The PDK used here is ASAP7 with modified .lib files: the timing, capacitance and power values were changed, while the .lef, .gds and wire RC files are unchanged. All results below are for the modified .lib, and differ from what the original PDK gives.

**config.mk**
```make
export PLATFORM = asap7
export DESIGN_NAME = uart_tx_fifo
export DESIGN_NICKNAME = d
export VERILOG_FILES = /design/src/rtl/uart_tx_fifo.sv
export SDC_FILE = /design/constraint.sdc
export NUM_CORES = 1
export LEC_CHECK = 0
export BC_NLDM_LIB_FILES = /design/modified/asap7sc7p5t_AO_RVT_FF_nldm_211120.lib /design/modified/asap7sc7p5t_INVBUF_RVT_FF_nldm_220122.lib /design/modified/asap7sc7p5t_OA_RVT_FF_nldm_211120.lib /design/modified/asap7sc7p5t_SIMPLE_RVT_FF_nldm_211120.lib /design/modified/asap7sc7p5t_SEQ_RVT_FF_nldm_220123.lib
export BUFFER_PORTS_ARGS = -buffer_cell BUFx2_ASAP7_75t_R
export CAP_MARGIN = 15
export CORE_ASPECT_RATIO = 2
export CORE_MARGIN = 0.75
export CORE_UTILIZATION = 67
export CORNER = BC
export CTS_CLUSTER_SIZE = 14
export DETAILED_ROUTE_END_ITERATION = 8
export GPL_ROUTABILITY_DRIVEN = 1
export PLACE_DENSITY = 0.84
export SLEW_MARGIN = 0
export SYNTH_ARGS = -nofsm -noshare
export SYNTH_HDL_FRONTEND = slang
export SYNTH_SLANG_ARGS = --single-unit
```
**constraint.sdc**
```tcl
# times in ps, capacitances in fF
create_clock -name i_clk -period 542 [get_ports i_clk]
set_input_delay 81.3 -clock i_clk [delete_from_list [all_inputs] [get_ports i_clk]]
set_output_delay 81.3 -clock i_clk [all_outputs]
set_load 2 [all_outputs]
```
**src/rtl/uart_tx_fifo.sv**
```systemverilog
// ============================================================================
//  uart_tx_fifo : buffered UART transmitter, FIFO front end, LSB-first serialiser
//  Rev 1.0
// ============================================================================
`default_nettype none

module uart_tx_fifo #(
  parameter int CLKS_PER_BIT = 10416,
  parameter int DATA_BITS    = 8,
  parameter int PARITY       = 0,
  parameter int STOP_BITS    = 1,
  parameter int FIFO_DEPTH   = 16
) (
  input  logic                          i_clk,
  input  logic                          i_rst,
  input  logic [DATA_BITS-1:0]          i_data,
  input  logic                          i_valid,
  output logic                          o_ready,
  output logic                          o_tx,
  output logic                          o_busy,
  output logic [$clog2(FIFO_DEPTH):0]   o_fifo_count,
  output logic                          o_overflow
);

  localparam int c_AW = $clog2(FIFO_DEPTH);
  localparam int c_BW = $clog2(CLKS_PER_BIT);
  localparam logic [c_BW-1:0] c_BAUD_LAST = c_BW'(CLKS_PER_BIT - 1);
  localparam logic [c_AW:0]   c_FULL      = (c_AW+1)'(FIFO_DEPTH);
  localparam logic [3:0]      c_DATA_LAST = 4'(DATA_BITS - 1);
  localparam logic [3:0]      c_STOP_LAST = 4'(STOP_BITS - 1);

  typedef enum logic [2:0] {
    S_IDLE   = 3'd0,
    S_START  = 3'd1,
    S_DATA   = 3'd2,
    S_PARITY = 3'd3,
    S_STOP   = 3'd4
  } state_t;

  logic [DATA_BITS-1:0] r_mem [FIFO_DEPTH];
  logic [c_AW-1:0]      r_wptr;
  logic [c_AW-1:0]      r_rptr;
  logic [c_AW:0]        r_count;
  logic                 r_ovf;

  state_t               r_state;
  logic                 r_tx;
  logic [c_BW-1:0]      r_baud;
  logic [3:0]           r_bitcnt;
  logic [DATA_BITS-1:0] r_shift;
  logic                 r_par;

  logic                 w_full;
  logic                 w_empty;
  logic                 w_wr;
  logic                 w_pop;
  logic                 w_baud_end;
  logic                 w_stop_end;
  logic [DATA_BITS-1:0] w_head;
  logic                 w_par;

  assign w_full     = (r_count == c_FULL);
  assign w_empty    = (r_count == '0);
  assign w_wr       = i_valid && !w_full;
  assign w_baud_end = (r_baud == c_BAUD_LAST);
  assign w_stop_end = (r_state == S_STOP) && w_baud_end && (r_bitcnt == c_STOP_LAST);
  assign w_pop      = !w_empty && ((r_state == S_IDLE) || w_stop_end);
  assign w_head     = r_mem[r_rptr];
  // Parity is latched from the popped word so the shifting register never feeds it.
  assign w_par      = (PARITY == 1) ? ~(^w_head) : (^w_head);

  always_ff @(posedge i_clk) begin
    if (w_wr) begin
      r_mem[r_wptr] <= i_data;
    end
  end

  always_ff @(posedge i_clk or posedge i_rst) begin
    if (i_rst) begin
      r_wptr  <= '0;
      r_rptr  <= '0;
      r_count <= '0;
      r_ovf   <= 1'b0;
    end else begin
      r_ovf <= i_valid && w_full;
      if (w_wr) begin
        r_wptr <= r_wptr + 1'b1;
      end
      if (w_pop) begin
        r_rptr <= r_rptr + 1'b1;
      end
      case ({w_wr, w_pop})
        2'b10:   r_count <= r_count + 1'b1;
        2'b01:   r_count <= r_count - 1'b1;
        default: r_count <= r_count;
      endcase
    end
  end

  always_ff @(posedge i_clk or posedge i_rst) begin
    if (i_rst) begin
      r_state  <= S_IDLE;
      r_tx     <= 1'b1;
      r_baud   <= '0;
      r_bitcnt <= '0;
      r_shift  <= '0;
      r_par    <= 1'b0;
    end else begin
      if (r_state != S_IDLE) begin
        r_baud <= w_baud_end ? '0 : r_baud + 1'b1;
      end
      case (r_state)
        S_IDLE: begin
          r_tx <= 1'b1;
          if (w_pop) begin
            r_shift <= w_head;
            r_par   <= w_par;
            r_tx    <= 1'b0;
            r_baud  <= '0;
            r_state <= S_START;
          end
        end
        S_START: begin
          if (w_baud_end) begin
            r_tx     <= r_shift[0];
            r_shift  <= r_shift >> 1;
            r_bitcnt <= '0;
            r_state  <= S_DATA;
          end
        end
        S_DATA: begin
          if (w_baud_end) begin
            if (r_bitcnt == c_DATA_LAST) begin
              r_bitcnt <= '0;
              if (PARITY != 0) begin
                r_tx    <= r_par;
                r_state <= S_PARITY;
              end else begin
                r_tx    <= 1'b1;
                r_state <= S_STOP;
              end
            end else begin
              r_tx     <= r_shift[0];
              r_shift  <= r_shift >> 1;
              r_bitcnt <= r_bitcnt + 1'b1;
            end
          end
        end
        S_PARITY: begin
          if (w_baud_end) begin
            r_tx     <= 1'b1;
            r_bitcnt <= '0;
            r_state  <= S_STOP;
          end
        end
        S_STOP: begin
          if (w_baud_end) begin
            if (r_bitcnt == c_STOP_LAST) begin
              r_bitcnt <= '0;
              // A queued word starts its frame on this edge, leaving no idle gap.
              if (w_pop) begin
                r_shift <= w_head;
                r_par   <= w_par;
                r_tx    <= 1'b0;
                r_state <= S_START;
              end else begin
                r_state <= S_IDLE;
              end
            end else begin
              r_bitcnt <= r_bitcnt + 1'b1;
            end
          end
        end
        default: begin
          r_state <= S_IDLE;
          r_tx    <= 1'b1;
        end
      endcase
    end
  end

  assign o_tx         = r_tx;
  assign o_ready      = !w_full;
  assign o_busy       = (r_state != S_IDLE) || !w_empty;
  assign o_fifo_count = r_count;
  assign o_overflow   = r_ovf;

endmodule

`default_nettype wire

```
**asap7_excerpts/config.mk**
```make
# From asap7/config.mk (excerpt)
# The design's config.mk overrides what is set with ?=.
export DONT_USE_CELLS          = *x1p*_ASAP7* *xp*_ASAP7*
export DONT_USE_CELLS          += SDF* ICG*
export IO_PLACER_H             ?= M4
export IO_PLACER_V             ?= M5
export PLACE_DENSITY ?= 0.60
export MIN_ROUTING_LAYER       ?= M2
export MIN_CLK_ROUTING_LAYER   ?= M4
export MAX_ROUTING_LAYER       ?= M7
```
**asap7_excerpts/tech.lef**
```lef
# From asap7/lef/asap7_tech_1x_201209.lef (excerpt)
LAYER M2
  TYPE ROUTING ;
  DIRECTION HORIZONTAL ;
  WIDTH 0.018 ;
  PITCH 0.045 0.036 ;
END M2
LAYER M3
  TYPE ROUTING ;
  DIRECTION VERTICAL ;
  PITCH 0.036 ;
  WIDTH 0.018 ;
END M3
LAYER M4
  TYPE ROUTING ;
  DIRECTION HORIZONTAL ;
  PITCH 0.048 ;
  WIDTH 0.024 ;
END M4
LAYER M5
  TYPE ROUTING ;
  DIRECTION VERTICAL ;
  PITCH 0.048 ;
  WIDTH 0.024 ;
END M5
LAYER M6
  TYPE ROUTING ;
  DIRECTION HORIZONTAL ;
  PITCH 0.064 ;
  WIDTH 0.032 ;
END M6
LAYER M7
  TYPE ROUTING ;
  DIRECTION VERTICAL ;
  PITCH 0.064 ;
  WIDTH 0.032 ;
  TYPE ROUTING ;
  DIRECTION VERTICAL ;
END M7
# From asap7/lef/asap7sc7p5t_28_R_1x_220121a.lef (excerpt)
SITE asap7sc7p5t
  CLASS CORE ;
  SIZE 0.054 BY 0.270 ;
END asap7sc7p5t
```
**asap7_excerpts/setRC.tcl**
```tcl
# From asap7/setRC.tcl (excerpt)
# Resistance in kohm and capacitance in fF, per um of wire. Final timing uses extracted values instead.
set_layer_rc -layer M2 -resistance 4.62311E-02 -capacitance 1.84542E-01
set_layer_rc -layer M3 -resistance 3.63251E-02 -capacitance 1.53955E-01
set_layer_rc -layer M4 -resistance 2.03083E-02 -capacitance 1.89434E-01
set_layer_rc -layer M5 -resistance 1.93005E-02 -capacitance 1.71593E-01
set_layer_rc -layer M6 -resistance 1.18619E-02 -capacitance 1.76146E-01
set_layer_rc -layer M7 -resistance 1.25311E-02 -capacitance 1.47030E-01
set_wire_rc -signal -resistance 3.23151E-02 -capacitance 1.73323E-01
set_wire_rc -clock -resistance 5.13971E-02 -capacitance 1.44549E-01
```
**asap7_excerpts/modified/cells.lib**
```liberty
/* modified .lib: these are not the original PDK's values */
/* Excerpt of the modified library that the flow read. Cells: for some kinds of gate, the type with
   the most instances after synthesis of run 1. It also covers part of the worst setup path after
   layout of run 1. Some of that path's arcs have their delay table, with only the index points near
   the path's slews and loads. Where several tables fit an arc's edges, the slowest sets its delay;
   tables that set no delay on this path are left out. The other tables are samples, cut to their
   first index points. All files have the units and conditions of the first. Other cells, attributes
   and tables are omitted. */
/* /design/modified/asap7sc7p5t_AO_RVT_FF_nldm_211120.lib (modified) */
library (asap7sc7p5t_AO_RVT_FF_nldm_211120) {
  delay_model : table_lookup;
  capacitive_load_unit (1,ff);
  leakage_power_unit : "1pW";
  time_unit : "1ps";
  voltage_unit : "1V";
  nom_voltage : 0.77;
  lu_table_template (delay_template_7x7_x1) {
    variable_1 : input_net_transition;
    variable_2 : total_output_net_capacitance;
  }
  power_lut_template (power_template_7x7_x1) {
    variable_1 : input_transition_time;
    variable_2 : total_output_net_capacitance;
  }
  cell (AO21x1_ASAP7_75t_R) {
    area : 0.08748;
    leakage_power () {
      value : 61.5113;
    }
    pin (Y) {
      direction : output;
      function : "(A1 * A2) + (B)";
      timing () {
        related_pin : "B";
        timing_sense : positive_unate;
        timing_type : combinational;
        when : "(!A1 * A2)";
        cell_fall (delay_template_7x7_x1) {
          index_1 ("5, 10");
          index_2 ("0.72, 1.44");
          values ( \
            "15.1358, 17.3406", \
            "16.2617, 18.4683" \
          );
        }
      }
      internal_power () {
        related_pin : "B";
        when : "(!A1 * !A2)";
        rise_power (power_template_7x7_x1) {
          index_1 ("5, 10, 20");
          index_2 ("0.72, 1.44");
          values ( \
            "0.0959135, 0.100426", \
            "0.0913081, 0.0950211", \
            "0.0886116, 0.0919773" \
          );
        }
      }
    }
    pin (A1) {
      direction : input;
      capacitance : 0.582808;
    }
    pin (A2) {
      direction : input;
      capacitance : 0.596123;
    }
    pin (B) {
      direction : input;
      capacitance : 0.596395;
    }
  }
}
/* /design/modified/asap7sc7p5t_INVBUF_RVT_FF_nldm_220122.lib (modified) */
library (asap7sc7p5t_INVBUF_RVT_FF_nldm_211120) {
  lu_table_template (delay_template_7x7_x1) {
    variable_1 : input_net_transition;
    variable_2 : total_output_net_capacitance;
  }
  cell (BUFx2_ASAP7_75t_R) {
    area : 0.0729;
    leakage_power () {
      value : 106.114;
    }
    pin (Y) {
      direction : output;
      function : "A";
      timing () {
        related_pin : "A";
        timing_sense : positive_unate;
        timing_type : combinational;
        cell_rise (delay_template_7x7_x1) {
          index_1 ("5, 10");
          index_2 ("1.44, 2.88, 5.76");
          values ( \
            "11.293, 13.3283, 16.9373", \
            "12.65, 14.6801, 18.2912" \
          );
        }
      }
    }
    pin (A) {
      direction : input;
      capacitance : 0.41547;
    }
  }
  cell (INVx1_ASAP7_75t_R) {
    area : 0.04374;
    leakage_power () {
      value : 20.222;
    }
    pin (Y) {
      direction : output;
      function : "!A";
      timing () {
        related_pin : "A";
        timing_sense : negative_unate;
        timing_type : combinational;
        cell_rise (delay_template_7x7_x1) {
          index_1 ("20, 40");
          index_2 ("0.72, 1.44, 2.88, 5.76, 11.52");
          values ( \
            "9.7287, 12.9412, 18.0032, 26.5192, 43.3571", \
            "12.9725, 17.2325, 24.0136, 34.2816, 51.3864" \
          );
        }
      }
    }
    pin (A) {
      direction : input;
      capacitance : 0.540136;
    }
  }
}
/* /design/modified/asap7sc7p5t_OA_RVT_FF_nldm_211120.lib (modified) */
library (asap7sc7p5t_OA_RVT_FF_nldm_211120) {
  lu_table_template (delay_template_7x7_x1) {
    variable_1 : input_net_transition;
    variable_2 : total_output_net_capacitance;
  }
  cell (OA21x2_ASAP7_75t_R) {
    area : 0.10206;
    leakage_power () {
      value : 91.1626;
    }
    pin (Y) {
      direction : output;
      function : "(A1 * B) + (A2 * B)";
      timing () {
        related_pin : "A2";
        timing_sense : positive_unate;
        timing_type : combinational;
        cell_fall (delay_template_7x7_x1) {
          index_1 ("20, 40, 80");
          index_2 ("5.76, 11.52");
          values ( \
            "27.5657, 34.7124", \
            "32.4086, 39.6689", \
            "39.2981, 46.6072" \
          );
        }
      }
    }
    pin (A1) {
      direction : input;
      capacitance : 0.599806;
    }
    pin (A2) {
      direction : input;
      capacitance : 0.629035;
    }
    pin (B) {
      direction : input;
      capacitance : 0.617231;
    }
  }
}
/* /design/modified/asap7sc7p5t_SIMPLE_RVT_FF_nldm_211120.lib (modified) */
library (asap7sc7p5t_SIMPLE_RVT_FF_nldm_250407) {
  lu_table_template (delay_template_7x7) {
    variable_1 : input_net_transition;
    variable_2 : total_output_net_capacitance;
  }
  power_lut_template (power_template_7x7) {
    variable_1 : input_transition_time;
    variable_2 : total_output_net_capacitance;
  }
  cell (AND2x2_ASAP7_75t_R) {
    area : 0.08748;
    cell_leakage_power : 58.4893;
    leakage_power () {
      value : 58.4893;
    }
    pin (Y) {
      direction : output;
      function : "(A * B)";
    }
    pin (A) {
      direction : input;
      capacitance : 0.554216;
    }
    pin (B) {
      direction : input;
      capacitance : 0.565471;
    }
  }
  cell (AND4x1_ASAP7_75t_R) {
    area : 0.10206;
    pin (Y) {
      direction : output;
      function : "(A * B * C * D)";
      timing () {
        related_pin : "A";
        timing_sense : positive_unate;
        timing_type : combinational;
        cell_fall (delay_template_7x7) {
          index_1 ("20, 40, 80");
          index_2 ("0.72, 1.44, 2.88");
          values ( \
            "16.5294, 18.797, 22.8465", \
            "20.27, 22.613, 26.7542", \
            "25.1198, 27.6409, 31.9046" \
          );
        }
      }
    }
    pin (A) {
      direction : input;
      capacitance : 0.644438;
    }
    pin (B) {
      direction : input;
      capacitance : 0.601582;
    }
    pin (C) {
      direction : input;
      capacitance : 0.599869;
    }
    pin (D) {
      direction : input;
      capacitance : 0.617455;
    }
  }
  cell (FAx1_ASAP7_75t_R) {
    area : 0.20412;
    cell_leakage_power : 91.6209;
    leakage_power () {
      value : 91.6209;
    }
    pin (CON) {
      direction : output;
      function : "(!A * !B) + (!A * !CI) + (!B * !CI)";
      timing () {
        related_pin : "CI";
        timing_sense : negative_unate;
        timing_type : combinational;
        when : "(A * !B)";
        cell_fall (delay_template_7x7) {
          index_1 ("10, 20, 40");
          index_2 ("1.44, 2.88, 5.76");
          values ( \
            "17.8279, 24.702, 38.2505", \
            "21.2818, 28.1747, 41.7685", \
            "26.9368, 35.0387, 48.8522" \
          );
        }
      }
    }
    pin (SN) {
      direction : output;
      function : "(A * B * !CI) + (A * !B * CI) + (!A * B * CI) + (!A * !B * !CI)";
    }
    pin (A) {
      direction : input;
      capacitance : 1.85938;
    }
    pin (B) {
      direction : input;
      capacitance : 2.0402;
    }
    pin (CI) {
      direction : input;
      capacitance : 1.50267;
    }
  }
  cell (NAND2x1_ASAP7_75t_R) {
    area : 0.08748;
    cell_leakage_power : 82.5158;
    leakage_power () {
      value : 82.5158;
    }
    pin (Y) {
      direction : output;
      function : "(!A) + (!B)";
      timing () {
        related_pin : "A";
        timing_sense : negative_unate;
        timing_type : combinational;
        cell_rise (delay_template_7x7) {
          index_1 ("5, 10, 20");
          index_2 ("0.72, 1.44, 2.88");
          values ( \
            "8.37534, 10.5378, 14.7412", \
            "10.1455, 12.3209, 16.5529", \
            "13.2778, 15.8662, 20.2651" \
          );
        }
      }
    }
    pin (A) {
      direction : input;
      capacitance : 0.744496;
    }
    pin (B) {
      direction : input;
      capacitance : 0.745579;
    }
  }
  cell (NOR2x1_ASAP7_75t_R) {
    area : 0.08748;
    cell_leakage_power : 26.6063;
    leakage_power () {
      value : 26.6063;
    }
    pin (Y) {
      direction : output;
      function : "(!A * !B)";
      timing () {
        related_pin : "A";
        timing_sense : negative_unate;
        timing_type : combinational;
        cell_rise (delay_template_7x7) {
          index_1 ("5, 10");
          index_2 ("0.72, 1.44");
          values ( \
            "5.49154, 7.02048", \
            "6.47794, 8.05568" \
          );
        }
      }
      internal_power () {
        related_pin : "B";
        rise_power (power_template_7x7) {
          index_1 ("5, 10");
          index_2 ("0.72, 1.44, 2.88");
          values ( \
            "0.466222, 0.476996, 0.485662", \
            "0.454242, 0.463178, 0.474953" \
          );
        }
      }
    }
    pin (A) {
      direction : input;
      capacitance : 1.01318;
    }
    pin (B) {
      direction : input;
      capacitance : 1.0269;
    }
  }
  cell (OR3x1_ASAP7_75t_R) {
    area : 0.08748;
    cell_leakage_power : 48.0524;
    leakage_power () {
      value : 48.0524;
    }
    pin (Y) {
      direction : output;
      function : "(A) + (B) + (C)";
    }
    pin (A) {
      direction : input;
      capacitance : 0.490271;
    }
    pin (B) {
      direction : input;
      capacitance : 0.45989;
    }
    pin (C) {
      direction : input;
      capacitance : 0.484701;
    }
  }
  cell (OR3x2_ASAP7_75t_R) {
    area : 0.10206;
    pin (Y) {
      direction : output;
      function : "(A) + (B) + (C)";
      timing () {
        related_pin : "B";
        timing_sense : positive_unate;
        timing_type : combinational;
        cell_fall (delay_template_7x7) {
          index_1 ("20, 40, 80");
          index_2 ("1.44, 2.88, 5.76");
          values ( \
            "34.0123, 37.6526, 43.5583", \
            "39.2212, 42.9322, 48.9079", \
            "47.3375, 51.1578, 57.3084" \
          );
        }
      }
    }
    pin (A) {
      direction : input;
      capacitance : 0.490928;
    }
    pin (B) {
      direction : input;
      capacitance : 0.45985;
    }
    pin (C) {
      direction : input;
      capacitance : 0.482556;
    }
  }
  cell (TIEHIx1_ASAP7_75t_R) {
    area : 0.04374;
    cell_leakage_power : 0.951331;
    leakage_power () {
      value : 0.951331;
    }
    pin (H) {
      direction : output;
      function : "1";
    }
  }
  cell (XNOR2x2_ASAP7_75t_R) {
    area : 0.16038;
    cell_leakage_power : 160.54;
    leakage_power () {
      value : 160.54;
    }
    pin (Y) {
      direction : output;
      function : "(A * B) + (!A * !B)";
      timing () {
        related_pin : "B";
        timing_sense : non_unate;
        timing_type : combinational;
        cell_rise (delay_template_7x7) {
          index_1 ("5, 10");
          index_2 ("1.44, 2.88");
          values ( \
            "14.3991, 16.013", \
            "15.4411, 17.05" \
          );
        }
      }
    }
    pin (A) {
      direction : input;
      capacitance : 1.08224;
    }
    pin (B) {
      direction : input;
      capacitance : 1.01434;
    }
  }
}
/* /design/modified/asap7sc7p5t_SEQ_RVT_FF_nldm_220123.lib (modified) */
library (asap7sc7p5t_SEQ_RVT_FF_nldm_220123) {
  lu_table_template (delay_template_7x7) {
    variable_1 : input_net_transition;
    variable_2 : total_output_net_capacitance;
  }
  power_lut_template (passive_power_template_7x1) {
    variable_1 : input_transition_time;
  }
  cell (DFFASRHQNx1_ASAP7_75t_R) {
    area : 0.37908;
    pin (QN) {
      direction : output;
      function : "IQN";
      timing () {
        related_pin : "CLK";
        timing_sense : non_unate;
        timing_type : rising_edge;
        cell_fall (delay_template_7x7) {
          index_1 ("5, 10, 20, 40");
          index_2 ("1.44, 2.88, 5.76");
          values ( \
            "50.9553, 58.9133, 71.0513", \
            "52.8922, 60.8511, 72.9854", \
            "56.4151, 64.3849, 76.5198", \
            "61.6401, 69.5982, 81.743" \
          );
        }
      }
    }
    pin (CLK) {
      direction : input;
      capacitance : 0.513215;
    }
    pin (D) {
      direction : input;
      capacitance : 0.635898;
    }
    pin (RESETN) {
      direction : input;
      capacitance : 0.818967;
    }
    pin (SETN) {
      direction : input;
      capacitance : 1.18775;
    }
    ff (IQN,IQNN) {
      clear : "!SETN";
      clocked_on : "CLK";
      next_state : "!D";
      preset : "!RESETN";
    }
  }
  cell (DFFHQNx1_ASAP7_75t_R) {
    area : 0.2916;
    leakage_power () {
      value : 128.093;
    }
    pin (QN) {
      direction : output;
      function : "IQN";
    }
    pin (CLK) {
      direction : input;
      capacitance : 0.53245;
      internal_power () {
        when : "(!D * !QN)";
        fall_power (passive_power_template_7x1) {
          index_1 ("5, 10, 20");
          values ( \
            "0.832129, 0.825412, 0.819434" \
          );
        }
      }
    }
    pin (D) {
      direction : input;
      capacitance : 0.633777;
    }
    ff (IQN,IQNN) {
      clocked_on : "CLK";
      next_state : "!D";
    }
  }
}
```
Results with the modified .lib:
# Word level (Yosys, flattened, before mapping)
# Memories as Yosys holds them, arrays and structs flattened.
# Index checks and enable logic that the tools add are counted.
[op_classes]
addsub = 6
n_reduce_logical = 21
eq_ne = 19
n_mux = 38
[ops]
columns = ["op", "count"]
rows = [
  ["14-bit 2-to-1 mux", 4],
  ["8-bit 2-to-1 mux", 6],
  ["8-bit one-hot mux with 4 select lines", 1],
  ["3-bit 2-to-1 mux", 7],
  ["4-bit 2-to-1 mux", 5],
  ["2-bit inequality test, second input constant", 8],
  ["3-bit one-hot mux with 5 select lines", 1],
  ["14-bit by 1-bit adder with 14-bit output, second input constant", 1],
  ["14-bit equality test, second input constant", 1],
  ["4-bit by 1-bit adder with 4-bit output, second input constant", 3],
  ["4-bit one-hot mux with 3 select lines", 1],
  ["6-bit AND reduction", 2],
  ["1-bit 2-to-1 mux", 11],
  ["5-bit one-hot mux with 2 select lines", 1],
  ["7-bit AND reduction", 1],
  ["3-bit by 2-bit equality test with 1-bit output, second input constant", 2],
  ["3-bit nonzero test", 2],
  ["5-bit by 1-bit adder with 5-bit output, second input constant", 1],
  ["5-bit equality test, second input constant", 1],
  ["1-bit logical AND", 5],
  ["5-bit logical NOT", 1],
  ["1-bit one-hot mux with 5 select lines", 1],
  ["5-bit by 1-bit subtractor with 5-bit output, second input constant", 1],
  ["4-bit by 3-bit equality test with 1-bit output, second input constant", 1],
  ["other kinds (13)", 16],
]
[totals]
output_inout_bits = 9
n_memories = 1
elab_cells = 94
input_bits = 11
register_bits = 44
mem_bits_rw = 128
[memory_table]
columns = ["memory", "depth", "word_bits", "rd", "rd_clocked_by_memory_dff", "wr", "line_no", "rtl"]
rows = [
  ["r_mem", 16, 8, 1, 0, 1, "40", "logic [DATA_BITS-1:0] r_mem [FIFO_DEPTH];"],
]

# Logic depth before layout (Yosys ltp)
# Gate-level depths: netlist of run 1.
[logic_depth]
ltp_word = 9
depth_mapped = 13
ltp_nobuf = 11

# Least setup slack after synthesis of run 1
# Ideal clock, no wire load.
[synth_path]
path_kind = "register to register"
from = "register r_baud[0]"
to = "register r_count[3], in the netlist o_fifo_count[3]"
stages_incl_launch_ff = 14
synth_period_minus_slack_ps = 380.5
n_path_buf = 2
arrival_ps = 362.2
setup_time_ps = 18.3
required_time_ps = 523.7
path_slack_ps = 161.5
path_cell_list = "DFFASRHQNx1 > OR4x1 > BUFx3 > OR5x1 > BUFx3 > OA21x2 > OR3x2 > INVx1 > FAx1 > INVx1 > FAx1 > AND4x1 > AO21x1 > XNOR2x2"
[synth_via]
elab_chain_len = 7
word_cells_on_any_way = 9
classes_between = "3 x eq/ne; 1 x mux; 5 x reduce/logical"
[synth_rtl]
columns = ["item", "line_no", "rtl"]
rows = [
  ["from (decl)", "48", "logic [c_BW-1:0] r_baud;"],
  ["from (signal assigned)", "110", "r_baud <= w_baud_end ? '0 : r_baud + 1'b1;"],
  ["14-bit equality test (*)", "65", "assign w_baud_end = (r_baud == c_BAUD_LAST);"],
  ["1-bit logical AND (*) (2 in series)", "66", "assign w_stop_end = (r_state == S_STOP) && w_baud_end && (r_bitcnt == c_STOP_LAST);"],
  ["1-bit logical OR (*)", "67", "assign w_pop = !w_empty && ((r_state == S_IDLE) || w_stop_end);"],
  ["1-bit logical AND (*)", "67", ""],
  ["2-bit by 1-bit equality test with 1-bit output or 2-bit equality test (tied branches)", "92", "case ({w_wr, w_pop})"],
  ["5-bit one-hot mux with 2 select lines or 2-bit nonzero test (tied branches)", "n/a", ""],
  ["to (signal assigned)", "93", "2'b10: r_count <= r_count + 1'b1;"],
  ["to (signal assigned)", "94", "2'b01: r_count <= r_count - 1'b1;"],
  ["to (signal assigned)", "95", "default: r_count <= r_count;"],
  ["to (decl)", "43", "logic [c_AW:0] r_count;"],
]
# Mark *: on every way between the ends. The rest lies on a longest branch, timed or not.
# A chain may end at the register's enable or synchronous reset.

# Worst setup path in the final report of run 1
# Ends and elaborated chain as after synthesis.

# Use of the excerpt's cells after synthesis of run 1
[synth_cells_by_type]
columns = ["lib_cell", "count", "area_um2"]
rows = [
  ["AO21x1", 152, 13.297],
  ["DFFHQNx1", 128, 37.325],
  ["NOR2x1", 108, 9.448],
  ["NAND2x1", 83, 7.261],
  ["BUFx2", 70, 5.103],
  ["AND2x2", 62, 5.424],
  ["INVx1", 50, 2.187],
  ["OA21x2", 45, 4.593],
  ["DFFASRHQNx1", 44, 16.680],
  ["OR3x1", 22, 1.925],
  ["XNOR2x2", 13, 2.085],
  ["AND4x1", 8, 0.816],
  ["FAx1", 2, 0.408],
  ["OR3x2", 2, 0.204],
  ["TIEHIx1", 1, 0.044],
  ["types not in the excerpt (22)", 140, 16.344],
  ["all cells", 930, 123.143],
]

# Slew, load and delay along the final worst setup path of run 1
# Extracted parasitics: loads include the wires, and delays are computed at the effective capacitance, not at the whole load.
[layout_launch]
path_kind = "register to register"
launch_clk_at_ps = 49.8
[layout_path_arcs]
columns = ["lib_cell", "pins", "edges", "input_wire_delay_ps", "in_slew_ps", "fanout", "load_fF", "cell_delay_ps"]
rows = [
  ["DFFASRHQNx1", "CLK->QN", "rise->fall", 0.0, 13.3, 5, 4.56, 68.9],
  ["OR4x1", "C->Y", "fall->fall", 0.3, 46.4, 7, 5.62, 57.9],
  ["OR5x1", "E->Y", "fall->fall", 0.9, 45.0, 5, 3.96, 60.0],
  ["OA21x2", "A2->Y", "fall->fall", 0.3, 36.5, 7, 5.94, 31.1],
  ["OR3x2", "B->Y", "fall->fall", 1.4, 21.0, 5, 5.23, 42.3],
  ["INVx1", "A->Y", "fall->rise", 0.8, 26.8, 2, 4.00, 23.4],
  ["FAx1", "CI->CON", "rise->fall", 0.4, 33.4, 3, 2.15, 28.8],
  ["INVx1", "A->Y", "fall->rise", 0.1, 38.6, 1, 1.67, 17.9],
  ["FAx1", "CI->CON", "rise->fall", 0.1, 22.1, 2, 1.92, 24.2],
  ["AND4x1", "A->Y", "fall->fall", 0.1, 36.1, 1, 0.71, 19.5],
  ["AO21x1", "B->Y", "fall->fall", 0.1, 8.4, 1, 1.08, 17.0],
  ["XNOR2x2", "B->Y", "fall->rise", 0.1, 10.0, 1, 0.75, 14.6],
]
[layout_capture]
arrival_ps = 460.2
required_time_ps = 573.9
path_slack_ps = 113.7

Results with the modified .lib:
==> results of run 1 <==
## cells in the mapped netlist, drive strengths merged (13+ instances only)
cell type	count
AND3	19
OA211	31
OA21	45
AND2	62
INV	50
DFFHQN	128
NAND2	84
BUF	72
AOI21	14
AO21	152
DFFASRHQN	44
OR3	24
NOR2	109
XNOR2	13
## logic make-up (layout without fill, tap and decap cells)
family | after synthesis | in the layout
flip-flops | 172 | 172
adder cells (fa/ha/maj) | 2 | 2
other | 1 | 44
AO/OA/AOI/OAI | 280 | 280
XOR/XNOR | 15 | 15
buffers and inverters | 122 | 106
AND/OR/NAND/NOR | 338 | 338
## state kept, by name (all words and copies together) (netlist names)
| signal | flops |
|---|---|
| o_overflow | 1 |
| o_fifo_count | 5 |
| r_shift | 8 |
| o_tx | 1 |
| r_mem | 128 |
| r_wptr | 4 |
| r_state | 3 |
| r_baud | 14 |
| r_bitcnt | 4 |
| r_rptr | 4 |
## power breakdown
part	leakage (nW)	internal (mW)	switching, mW
Combinational	36.9	0.320	0.248
Clock	5.52	0.220	0.200
Sequential	20.5	0.928	0.145
Total	62.9	1.47	0.594
## stage by stage
stage	cells	setup slack, ps	hold WS (ps)	power, mW	utilization
2_1_floorplan	973	162	44.9	1.59	-
3_3_place_gp	1065	137	46.5	1.63	0.696
3_5_place_dp	1065	123	47.8	1.65	0.696
4_1_cts	1097	118	37.7	2.06	0.736
5_1_grt	1097	105	35.7	2.12	0.736
6_report	1097	114	38.5	2.06	0.736
## worst paths after layout
| check | start | endpoint | cells after the start |
|---|---|---|---|
| setup / recovery | r_baud[0]$_DFF_PP0_ | o_fifo_count[3]$_DFFE_PP0P_ | 11 |
| hold / removal | i_valid | o_overflow$_DFF_PP0_ | 2 |
| setup reg to reg | r_baud[0]$_DFF_PP0_ | o_fifo_count[3]$_DFFE_PP0P_ | 11 |
| hold reg to reg | r_shift[3]$_DFFE_PP0P_ | r_shift[3]$_DFFE_PP0P_ | 1 |
| max in group asynchronous | i_rst | o_tx$_DFFE_PP1P_ | 2 |
| min in group asynchronous | i_rst | r_shift[3]$_DFFE_PP0P_ | 2 |
## cell type report
type                    count  area [um^2]  area share
multi-input cells         635         61.6       0.463
flip-flops and latches    172         54.0       0.406
well taps                 140         4.08      0.0307
clock buffers              19         4.01      0.0301
clock inverters            13         3.37      0.0253
inverters                  50         2.19      0.0164
tie cells                  44         1.92      0.0145
repair buffers             24         1.82      0.0137
## cell usage in the layout, fill, tap and decap left out, types with 10 or more instances in the layout
cell type,netlist,routed
AND2x2,62,62
BUFx2,70,19
AOI21x1,14,14
BUFx10,0,16
OAI21x1,12,12
OR3x1,22,22
XNOR2x2,13,13
INVx1,50,50
DFFASRHQNx1,44,44
NAND2x1,83,83
TIEHIx1,1,44
OA211x2,31,31
AO21x1,152,152
NOR2x1,108,108
OR2x2,10,10
DFFHQNx1,128,128
AND3x1,19,19
OA21x2,45,45
## critical path: cells and delay by family, from the launching register on
family                     cells  cell delay (ps)
buffers and inverters          2               41
DFF                            1               69
AOI/OAI and AO/OA              2               48
adders and majority gates      2               53
xor gates and xnor gates       1               15
and+or+nand+nor                4              180
## routing by layer
layer / track usage / part of all wire / vias to the layer above
M4: 0.0171 / 0.061 / 57
M6: 0 / 0 / 0
M2: 0.237 / 0.31 / 4467
M5: 0.0338 / 0.026 / 0
M1: - / - / 3121
M7: 0 / 0 / -
M3: 0.321 / 0.61 / 392
==> qor.yml, run 1 <==
cp.arrival_ps: 460
synthesis.area_um2: 123
wl_um: 2350
ios: 20
worst_path_max_delay_cell: "DFFASRHQNx1"
syn2layout_area_growth_pct: 8.03
cp.required_ps: 574
final_layout_size_suffix_gt1_frac: 0.243
synth_comb_area_leader: "simple AND/OR/NAND/NOR gates"
rsz0062_at_grt: "false"
syn_avg_cell_area_um2: 0.132
dp_hpwl_um: 1690
tns_ps: 0
cp_slowest_stage_delay_ps: 69
m2_length_um: 718
drtPass1Iterations: 4
cts_tree: "done"
cts_buffer_depth: 2
synthAdderAreaFrac: 0.00332
cts-buffers-inserted: 17
hold_path_class: "input pin to flop"
overflow: 0
insertion_delay_ps: 50
hold_violations: 0
finalNetCount: 957
htreeDepth: 4
die_area_um2: 229
clk_pin_slew_ps: 13
grt_pass1_wl_um: 3770
cts-root-buf: "BUFx4"
die_w_um: 11.1
ir_worst_vdd_v: 0.00473
synthArstFlopShare: 0.256
via_per_inst: 7.33
slew_viol_final: 0
synth_top_area_cell: "DFFHQNx1"
ys_seq_area_frac: 0.439
grt_max_degree: 65
fin_skew_ps: 4.54
min_period_over_period: 0.790
grtUsageTotal: 0.128
cp-start-kind: "flop"
wl_m3_um: 1430
ant_nets: 0
wire_per_inst_um: 2.14
synth-seq-cells: 172
fp.dieH_um: 20.7
dpl-instance-area_um2: 126
setup_viol: 0
max_slew.worst_pin.slew_ps: 157
initial_utilization: 0.682
yosys.area_share.simple: 0.247
yosysUniqueCellTypes: 37
synth_compound_area_frac: 0.231
drtIter0Drc: 154
synthTopCellsByArea: "DFFHQNx1 30%, DFFASRHQNx1 14%, AO21x1 11%, NOR2x1 7.7%, NAND2x1 5.9%"
synth_top_area_share: 0.303
fillers: 879
fmax_ghz: 2.33
end_kind: "flop"
crit_fanout: 7
maxCapViolCount: 0
leakage_nw: 62.9
wl_m4_um: 143
diodes: 0
yosysWarnings: 1
vias: 8037
rows: 70
reg2reg_slack_ps: 114
io_buffers: 19
min_period_ps: 428
worst-setup-path-type: "flop to flop"
ctsResizeCount: 0
power_density_nw_per_um2: 15500
ys.flop_type: "DFFHQNx1"
status: "finished, final reports clean"
postCtsHoldBufs: 0
relSlewSlack: 0.509
postCtsSetupBuffers: 0
synth_xor_area_frac: 0.0195
grt_pass1_vias: 7761
cts.sinks: 172
drc: 0
synthCells: 930
stdcell_area_um2: 133
core_area_um2: 181
place.gp.congestion: 0.579
worstPathCellList: "OR4x1 > OR5x1 > OA21x2 > OR3x2 > INVx1 > FAx1 > INVx1 > FAx1 > AND4x1 > AO21x1 > XNOR2x2"
Note: power is estimated with default switching activity, not from simulation.
==> run 2: changes to the inputs <==
Settings changed: CORE_UTILIZATION 67 to 56, PLACE_DENSITY 0.84 to 0.75.
Clock period 542 ps to 360 ps, I/O delays scaled along.
Results with the modified .lib:
==> qor.yml, run 2 (synthesis results as in run 1) <==
hold_violations: 0  # unchanged
power.share.sequential: 0.537  # +0.016
place.gp.congestion: 0.566  # -2.2%
relSlewSlack: 0.569  # +0.0607
rsz0062_at_grt: "false"
dp_hpwl_um: 1680  # -0.23%
cp.arrival_ps: 382  # -78 ps
clk_pin_slew_ps: 12  # about the same
cts.sinks: 172  # unchanged
swShare: 0.278  # -0.00950
grt_pass1_wl_um: 3710  # -1.6%
htreeDepth: 4  # unchanged
vias: 7979  # -0.72%
status: "finished, final reports clean"
fp.dieH_um: 22.5  # +8.7%
die_w_um: 12.0  # +8.1%
cp_slowest_stage_delay_ps: 54  # -14 ps
cp_top_family: "simple AND/OR/NAND/NOR gates"
largest_register_ffs: 128  # unchanged
io_buffers: 19  # unchanged
cts_buffer_depth: 2  # unchanged
syn2layout_area_growth_pct: 7.48
setup_viol: 0  # unchanged
final_layout_size_suffix_gt1_frac: 0.258  # +0.0145
fmax_ghz: 2.85  # +22%
core_area_um2: 218  # +21%
drtIter0Drc: 221  # +44%
insertion_delay_ps: 51  # about the same
initial_utilization: 0.565  # -0.116
cp-start-kind: "flop"
min_period_over_period: 0.974  # +0.184
reg_top3: "r_mem x128, r_baud x14, r_shift x8"
diodes: 0  # unchanged
wire_per_inst_um: 2.08  # -3.0%
leakage_nw: 65.4  # +4.0%
final_util: 0.608  # -0.129
overflow: 0  # unchanged
ant_nets: 0  # unchanged
final_common_cell: "AO21x1"
worst-setup-path-type: "flop to flop"
pre_cts_ws_ps: 14.1  # -109 ps
drc: 0  # unchanged
regMostFlops: "r_mem"
ir_worst_vdd_v: 0.00754  # +60%
p_clk_frac: 0.180  # -0.024
crit_buf_inv: 2  # unchanged
fin_skew_ps: 3.65  # -0.891 ps
rows: 77  # +10%
grtUsageTotal: 0.108  # -0.0198
cts-root-buf: "BUFx4"
hold_path_class: "input pin to flop"
slew_viol_final: 0  # unchanged
power_density_nw_per_um2: 22700  # +46%
p_switching_mw: 0.835  # +41%
grt_pass1_vias: 7475  # -3.7%
dpl.cell_count: 1098  # +3.1%
timing.hold.ws_ps: 13.8  # -24.7 ps
worst_path_max_delay_cell: "DFFASRHQNx1"
layout.cells.non_filler: 1131  # +3.1%
maxCapViolCount: 0  # unchanged
cpMostUsedCell: "FAx1"
min_period_ps: 351  # -77.7 ps
setup_ws_ps: 9.47  # -104 ps
fin_total_pwr_mw: 3.00  # +45%
p_int_mw: 2.16  # +47%
ios: 20  # unchanged
cp.required_ps: 392  # -182 ps
ctsResizeCount: 0  # unchanged
finalNetCount: 977  # +2.1%
worstPathCellList: "OR4x1 > OR5x1 > OA21x2 > OR3x2 > INVx2 > FAx1 > INVx1 > FAx1 > AND4x1 > AO21x1 > XNOR2x2"
crit_fanout: 5  # -2
via_per_inst: 7.05  # -3.7%
final_cell_mix: "152 x AO21x1, 128 x DFFHQNx1, 108 x NOR2x1, 83 x NAND2x1, 62 x AND2x2"
max_slew.worst_pin.slew_ps: 138  # -19.4 ps
drtPass1Iterations: 4  # unchanged
die_area_um2: 269  # +18%
cts_tree: "done"
cts-buffers-inserted: 17  # unchanged
p_comb_frac: 0.283  # +0.007
end_kind: "flop"
grt_max_degree: 66  # +1.5%
wl_um: 2350  # about the same
-- run 2: cell types whose count changed in the layout (fill, tap and decap cells not counted) --
cell	delta
CKINVDCx10	-1
CKINVDCx5p33	-4
INVx1	+1
INVx2	+5
BUFx3	+19
CKINVDCx8	-1
INVx4	+1
BUFx4f	+2
BUFx6f	+1
INVx6	-1
INVx3	+3
BUFx16f	-2
CKINVDCx6p67	-3
-- run 2: worst paths after layout --
| kind | startpoint | to | slack (ps) | cells past startpoint |
|---|---|---|---|---|
| min in group asynchronous | i_rst | o_overflow$_DFF_PP0_ | 29 | 2 |
| max | r_baud[3]$_DFF_PP0_ | o_fifo_count[3]$_DFFE_PP0P_ | 9 | 11 |
| max in group asynchronous | i_rst | r_shift[5]$_DFFE_PP0P_ | 252 | 3 |
| min reg2reg | o_tx$_DFFE_PP1P_ | o_tx$_DFFE_PP1P_ | 48 | 1 |
| max reg2reg | r_baud[3]$_DFF_PP0_ | o_fifo_count[3]$_DFFE_PP0P_ | 9 | 11 |
| min | i_valid | o_overflow$_DFF_PP0_ | 14 | 2 |
-- run 2: final cells by class --
type	instances	area, um^2
fillers	1178	85.4
multi-input cells	635	61.6
flip-flops and latches	172	54.0
well taps	154	4.49
repair buffers	44	3.63
clock buffers	19	3.60
inverters	50	2.20
tie cells	44	1.92
clock inverters	13	0.875
-- run 2: per-layer routing --
| layer | GRT usage | wire [um] |
|---|---|---|
| M7 | 0 | 0 |
| M6 | 0 | 0 |
| M5 | 0.0282 | 51 |
| M4 | 0.0197 | 105 |
| M3 | 0.268 | 1400 |
| M2 | 0.200 | 795 |
-- run 2: worst reg2reg max path, stage delays in order (launching register included) --
cell and delay (ps):
DFFASRHQNx1 54, OR4x1 38, OR5x1 45, OA21x2 20
OR3x2 40, INVx2 18, FAx1 25, INVx1 17
FAx1 24, AND4x1 20, AO21x1 17, XNOR2x2 15
-- run 2: power by group through the flow --
stage               combinational (mW)  sequential (mW)  clock (mW)
floorplan                        0.803             1.59           0
global placement                 0.837             1.63           0
detailed placement               0.844             1.63           0
CTS                              0.850             1.61       0.542
global route                     0.893             1.63       0.565
finish                           0.850             1.61       0.539
-- run 2: through the flow --
step | instance area [um^2] | TNS, ps
6_report | 132 | 0
5_1_grt | 132 | 0
4_1_cts | 132 | 0
3_5_place_dp | 128 | 0
3_3_place_gp | 128 | 0
2_1_floorplan | 125 | -12.3
-- run 2: what timing repair did --
| item | CTS | global route |
|---|---|---|
| setup buffers | 0 | 1 |
| hold buffers | 0 | 0 |
| endpoints found under the setup margin | 0 | 1 |
==> run 3: changes to the inputs <==
Settings changed: CORE_ASPECT_RATIO 2 to not set.
Results with the modified .lib:
==> qor.yml, run 3 (synthesis results as in run 1) <==
clk_pin_slew_ps: 13  # about the same
dpl-instance-area_um2: 126  # -1.2%
cp-start-kind: "flop"
cp.required_ps: 391  # about the same
reg_top3: "r_mem x128, r_baud x14, r_shift x8"
grtUsageTotal: 0.107  # -0.00125
regMostFlops: "r_mem"
final_util: 0.614  # +0.00617
crit_fanout: 7  # +2
status: "finished, final reports clean"
wl_m3_um: 1110  # -21%
cp_slowest_stage_delay_ps: 56  # +2 ps
worst-setup-path-type: "flop to flop"
relSlewSlack: 0.601  # +0.0312
drtIter0Drc: 171  # -23%
wl_m4_um: 200  # +90%
place.gp.congestion: 0.587  # +3.8%
cp.arrival_ps: 380  # -3 ps
grt_pass1_vias: 7242  # -3.1%
overflow: 0  # unchanged
rsz0062_at_grt: "false"
end_kind: "flop"
postCtsSetupBuffers: 0  # unchanged
tns_ps: 0  # unchanged
rows: 54  # -30%
final_layout_size_suffix_gt1_frac: 0.259  # +0.00102
vias: 8042  # +0.79%
ios: 20  # unchanged
grt_pass1_wl_um: 3600  # -2.9%
drc: 0  # unchanged
final_cell_mix: "152 x AO21x1, 128 x DFFHQNx1, 108 x NOR2x1, 83 x NAND2x1, 62 x AND2x2"
cpMostUsedCell: "FAx1"
setup_viol: 0  # unchanged
diodes: 0  # unchanged
finalNetCount: 978  # +0.10%
fin_total_pwr_mw: 3.02  # +0.84%
worstPathCellList: "OR4x1 > OR5x1 > OA21x2 > OR3x2 > INVx2 > FAx1 > INVx1 > FAx1 > AND4x1 > AO21x1 > XNOR2x2"
final_common_cell: "AO21x1"
cts_tree: "done"
maxCapViolCount: 0  # unchanged
stdcell_area_um2: 132  # about the same
cts.sinks: 172  # unchanged
cts-buffers-inserted: 17  # unchanged
core_area_um2: 216  # -0.95%
hold_violations: 0  # unchanged
fin_skew_ps: 6.09  # +2.44 ps
wl_um: 2270  # -3.3%
layout.cells.non_filler: 1085  # -4.1%
via_per_inst: 7.41  # +5.1%
drtPass1Iterations: 4  # unchanged
pre_cts_ws_ps: 7.85  # -6.23 ps
largest_register_ffs: 128  # unchanged
worst_path_max_delay_cell: "DFFASRHQNx1"
crit_buf_inv: 2  # unchanged
leakage_nw: 65.7  # +0.49%
slew_viol_final: 0  # unchanged
power_density_nw_per_um2: 22800  # +0.78%
m2_length_um: 930  # +17%
htreeDepth: 4  # unchanged
timing.hold.ws_ps: 12.3  # -1.46 ps
min_period_ps: 349  # -1.72 ps
wire_per_inst_um: 2.09  # +0.82%
max_slew.worst_pin.slew_ps: 128  # -9.97 ps
cp_top_family: "simple AND/OR/NAND/NOR gates"
cts-root-buf: "BUFx4"
syn2layout_area_growth_pct: 7.54  # about the same
ant_nets: 0  # unchanged
dp_hpwl_um: 1500  # -11%
fp.dieH_um: 16.3  # -27%
insertion_delay_ps: 52  # +2 ps
die_w_um: 16.3  # +36%
grt_max_degree: 66  # unchanged
setup_ws_ps: 11.2  # +1.72 ps
hold_path_class: "input pin to flop"
io_buffers: 19  # unchanged
fillers: 1133  # -3.8%
min_period_over_period: 0.969  # -0.00478
die_area_um2: 267  # -1.0%
dpl.cell_count: 1050  # -4.4%
initial_utilization: 0.571  # +0.00543
ir_worst_vdd_v: 0.00705  # -6.6%
postCtsHoldBufs: 0  # unchanged
cts_buffer_depth: 2  # unchanged
ctsResizeCount: 0  # unchanged
fmax_ghz: 2.87  # +0.49%
==> run 3: area by class of cell <==
| type | instances | area (um^2) | area share |
|---|---|---|---|
| Multi-Input combinational cell | 635 | 61.6 | 0.465 |
| Sequential cell | 172 | 54.0 | 0.408 |
| Timing Repair Buffer | 45 | 3.72 | 0.0281 |
| Clock buffer | 17 | 3.37 | 0.0254 |
| Tap cell | 108 | 3.15 | 0.0238 |
| Clock inverter | 14 | 2.43 | 0.0184 |
| Inverter | 50 | 2.20 | 0.0166 |
| Tie cell | 44 | 1.92 | 0.0145 |
==> run 3: final timing paths <==
kind                                     start                           to  slack (ps)  cells past startpoint
max in group asynchronous                i_rst             o_tx$_DFFE_PP1P_         282                      3
hold / removal                         i_valid         o_overflow$_DFF_PP0_          12                      2
setup reg to reg           r_baud[2]$_DFF_PP0_  o_fifo_count[3]$_DFFE_PP0P_          11                     11
hold reg to reg               o_tx$_DFFE_PP1P_             o_tx$_DFFE_PP1P_          46                      1
min in group asynchronous                i_rst          r_baud[6]$_DFF_PP0_          22                      3
setup / recovery           r_baud[2]$_DFF_PP0_  o_fifo_count[3]$_DFFE_PP0P_          11                     11
==> run 3: routing by layer <==
layer / share of wire / up-vias / GRT usage
M1: - / 3162 / -
M2: 0.41 / 4484 / 0.262
M3: 0.49 / 355 / 0.212
M4: 0.088 / 41 / 0.0283
M5: 0.014 / 0 / 0.0209
M6: 0 / 0 / 0
M7: 0 / - / 0
==> run 3: power breakdown <==
part	switching, mW	internal, mW	total (mW)
Clock	0.288	0.279	0.566
Combinational	0.361	0.488	0.848
Sequential	0.211	1.40	1.61
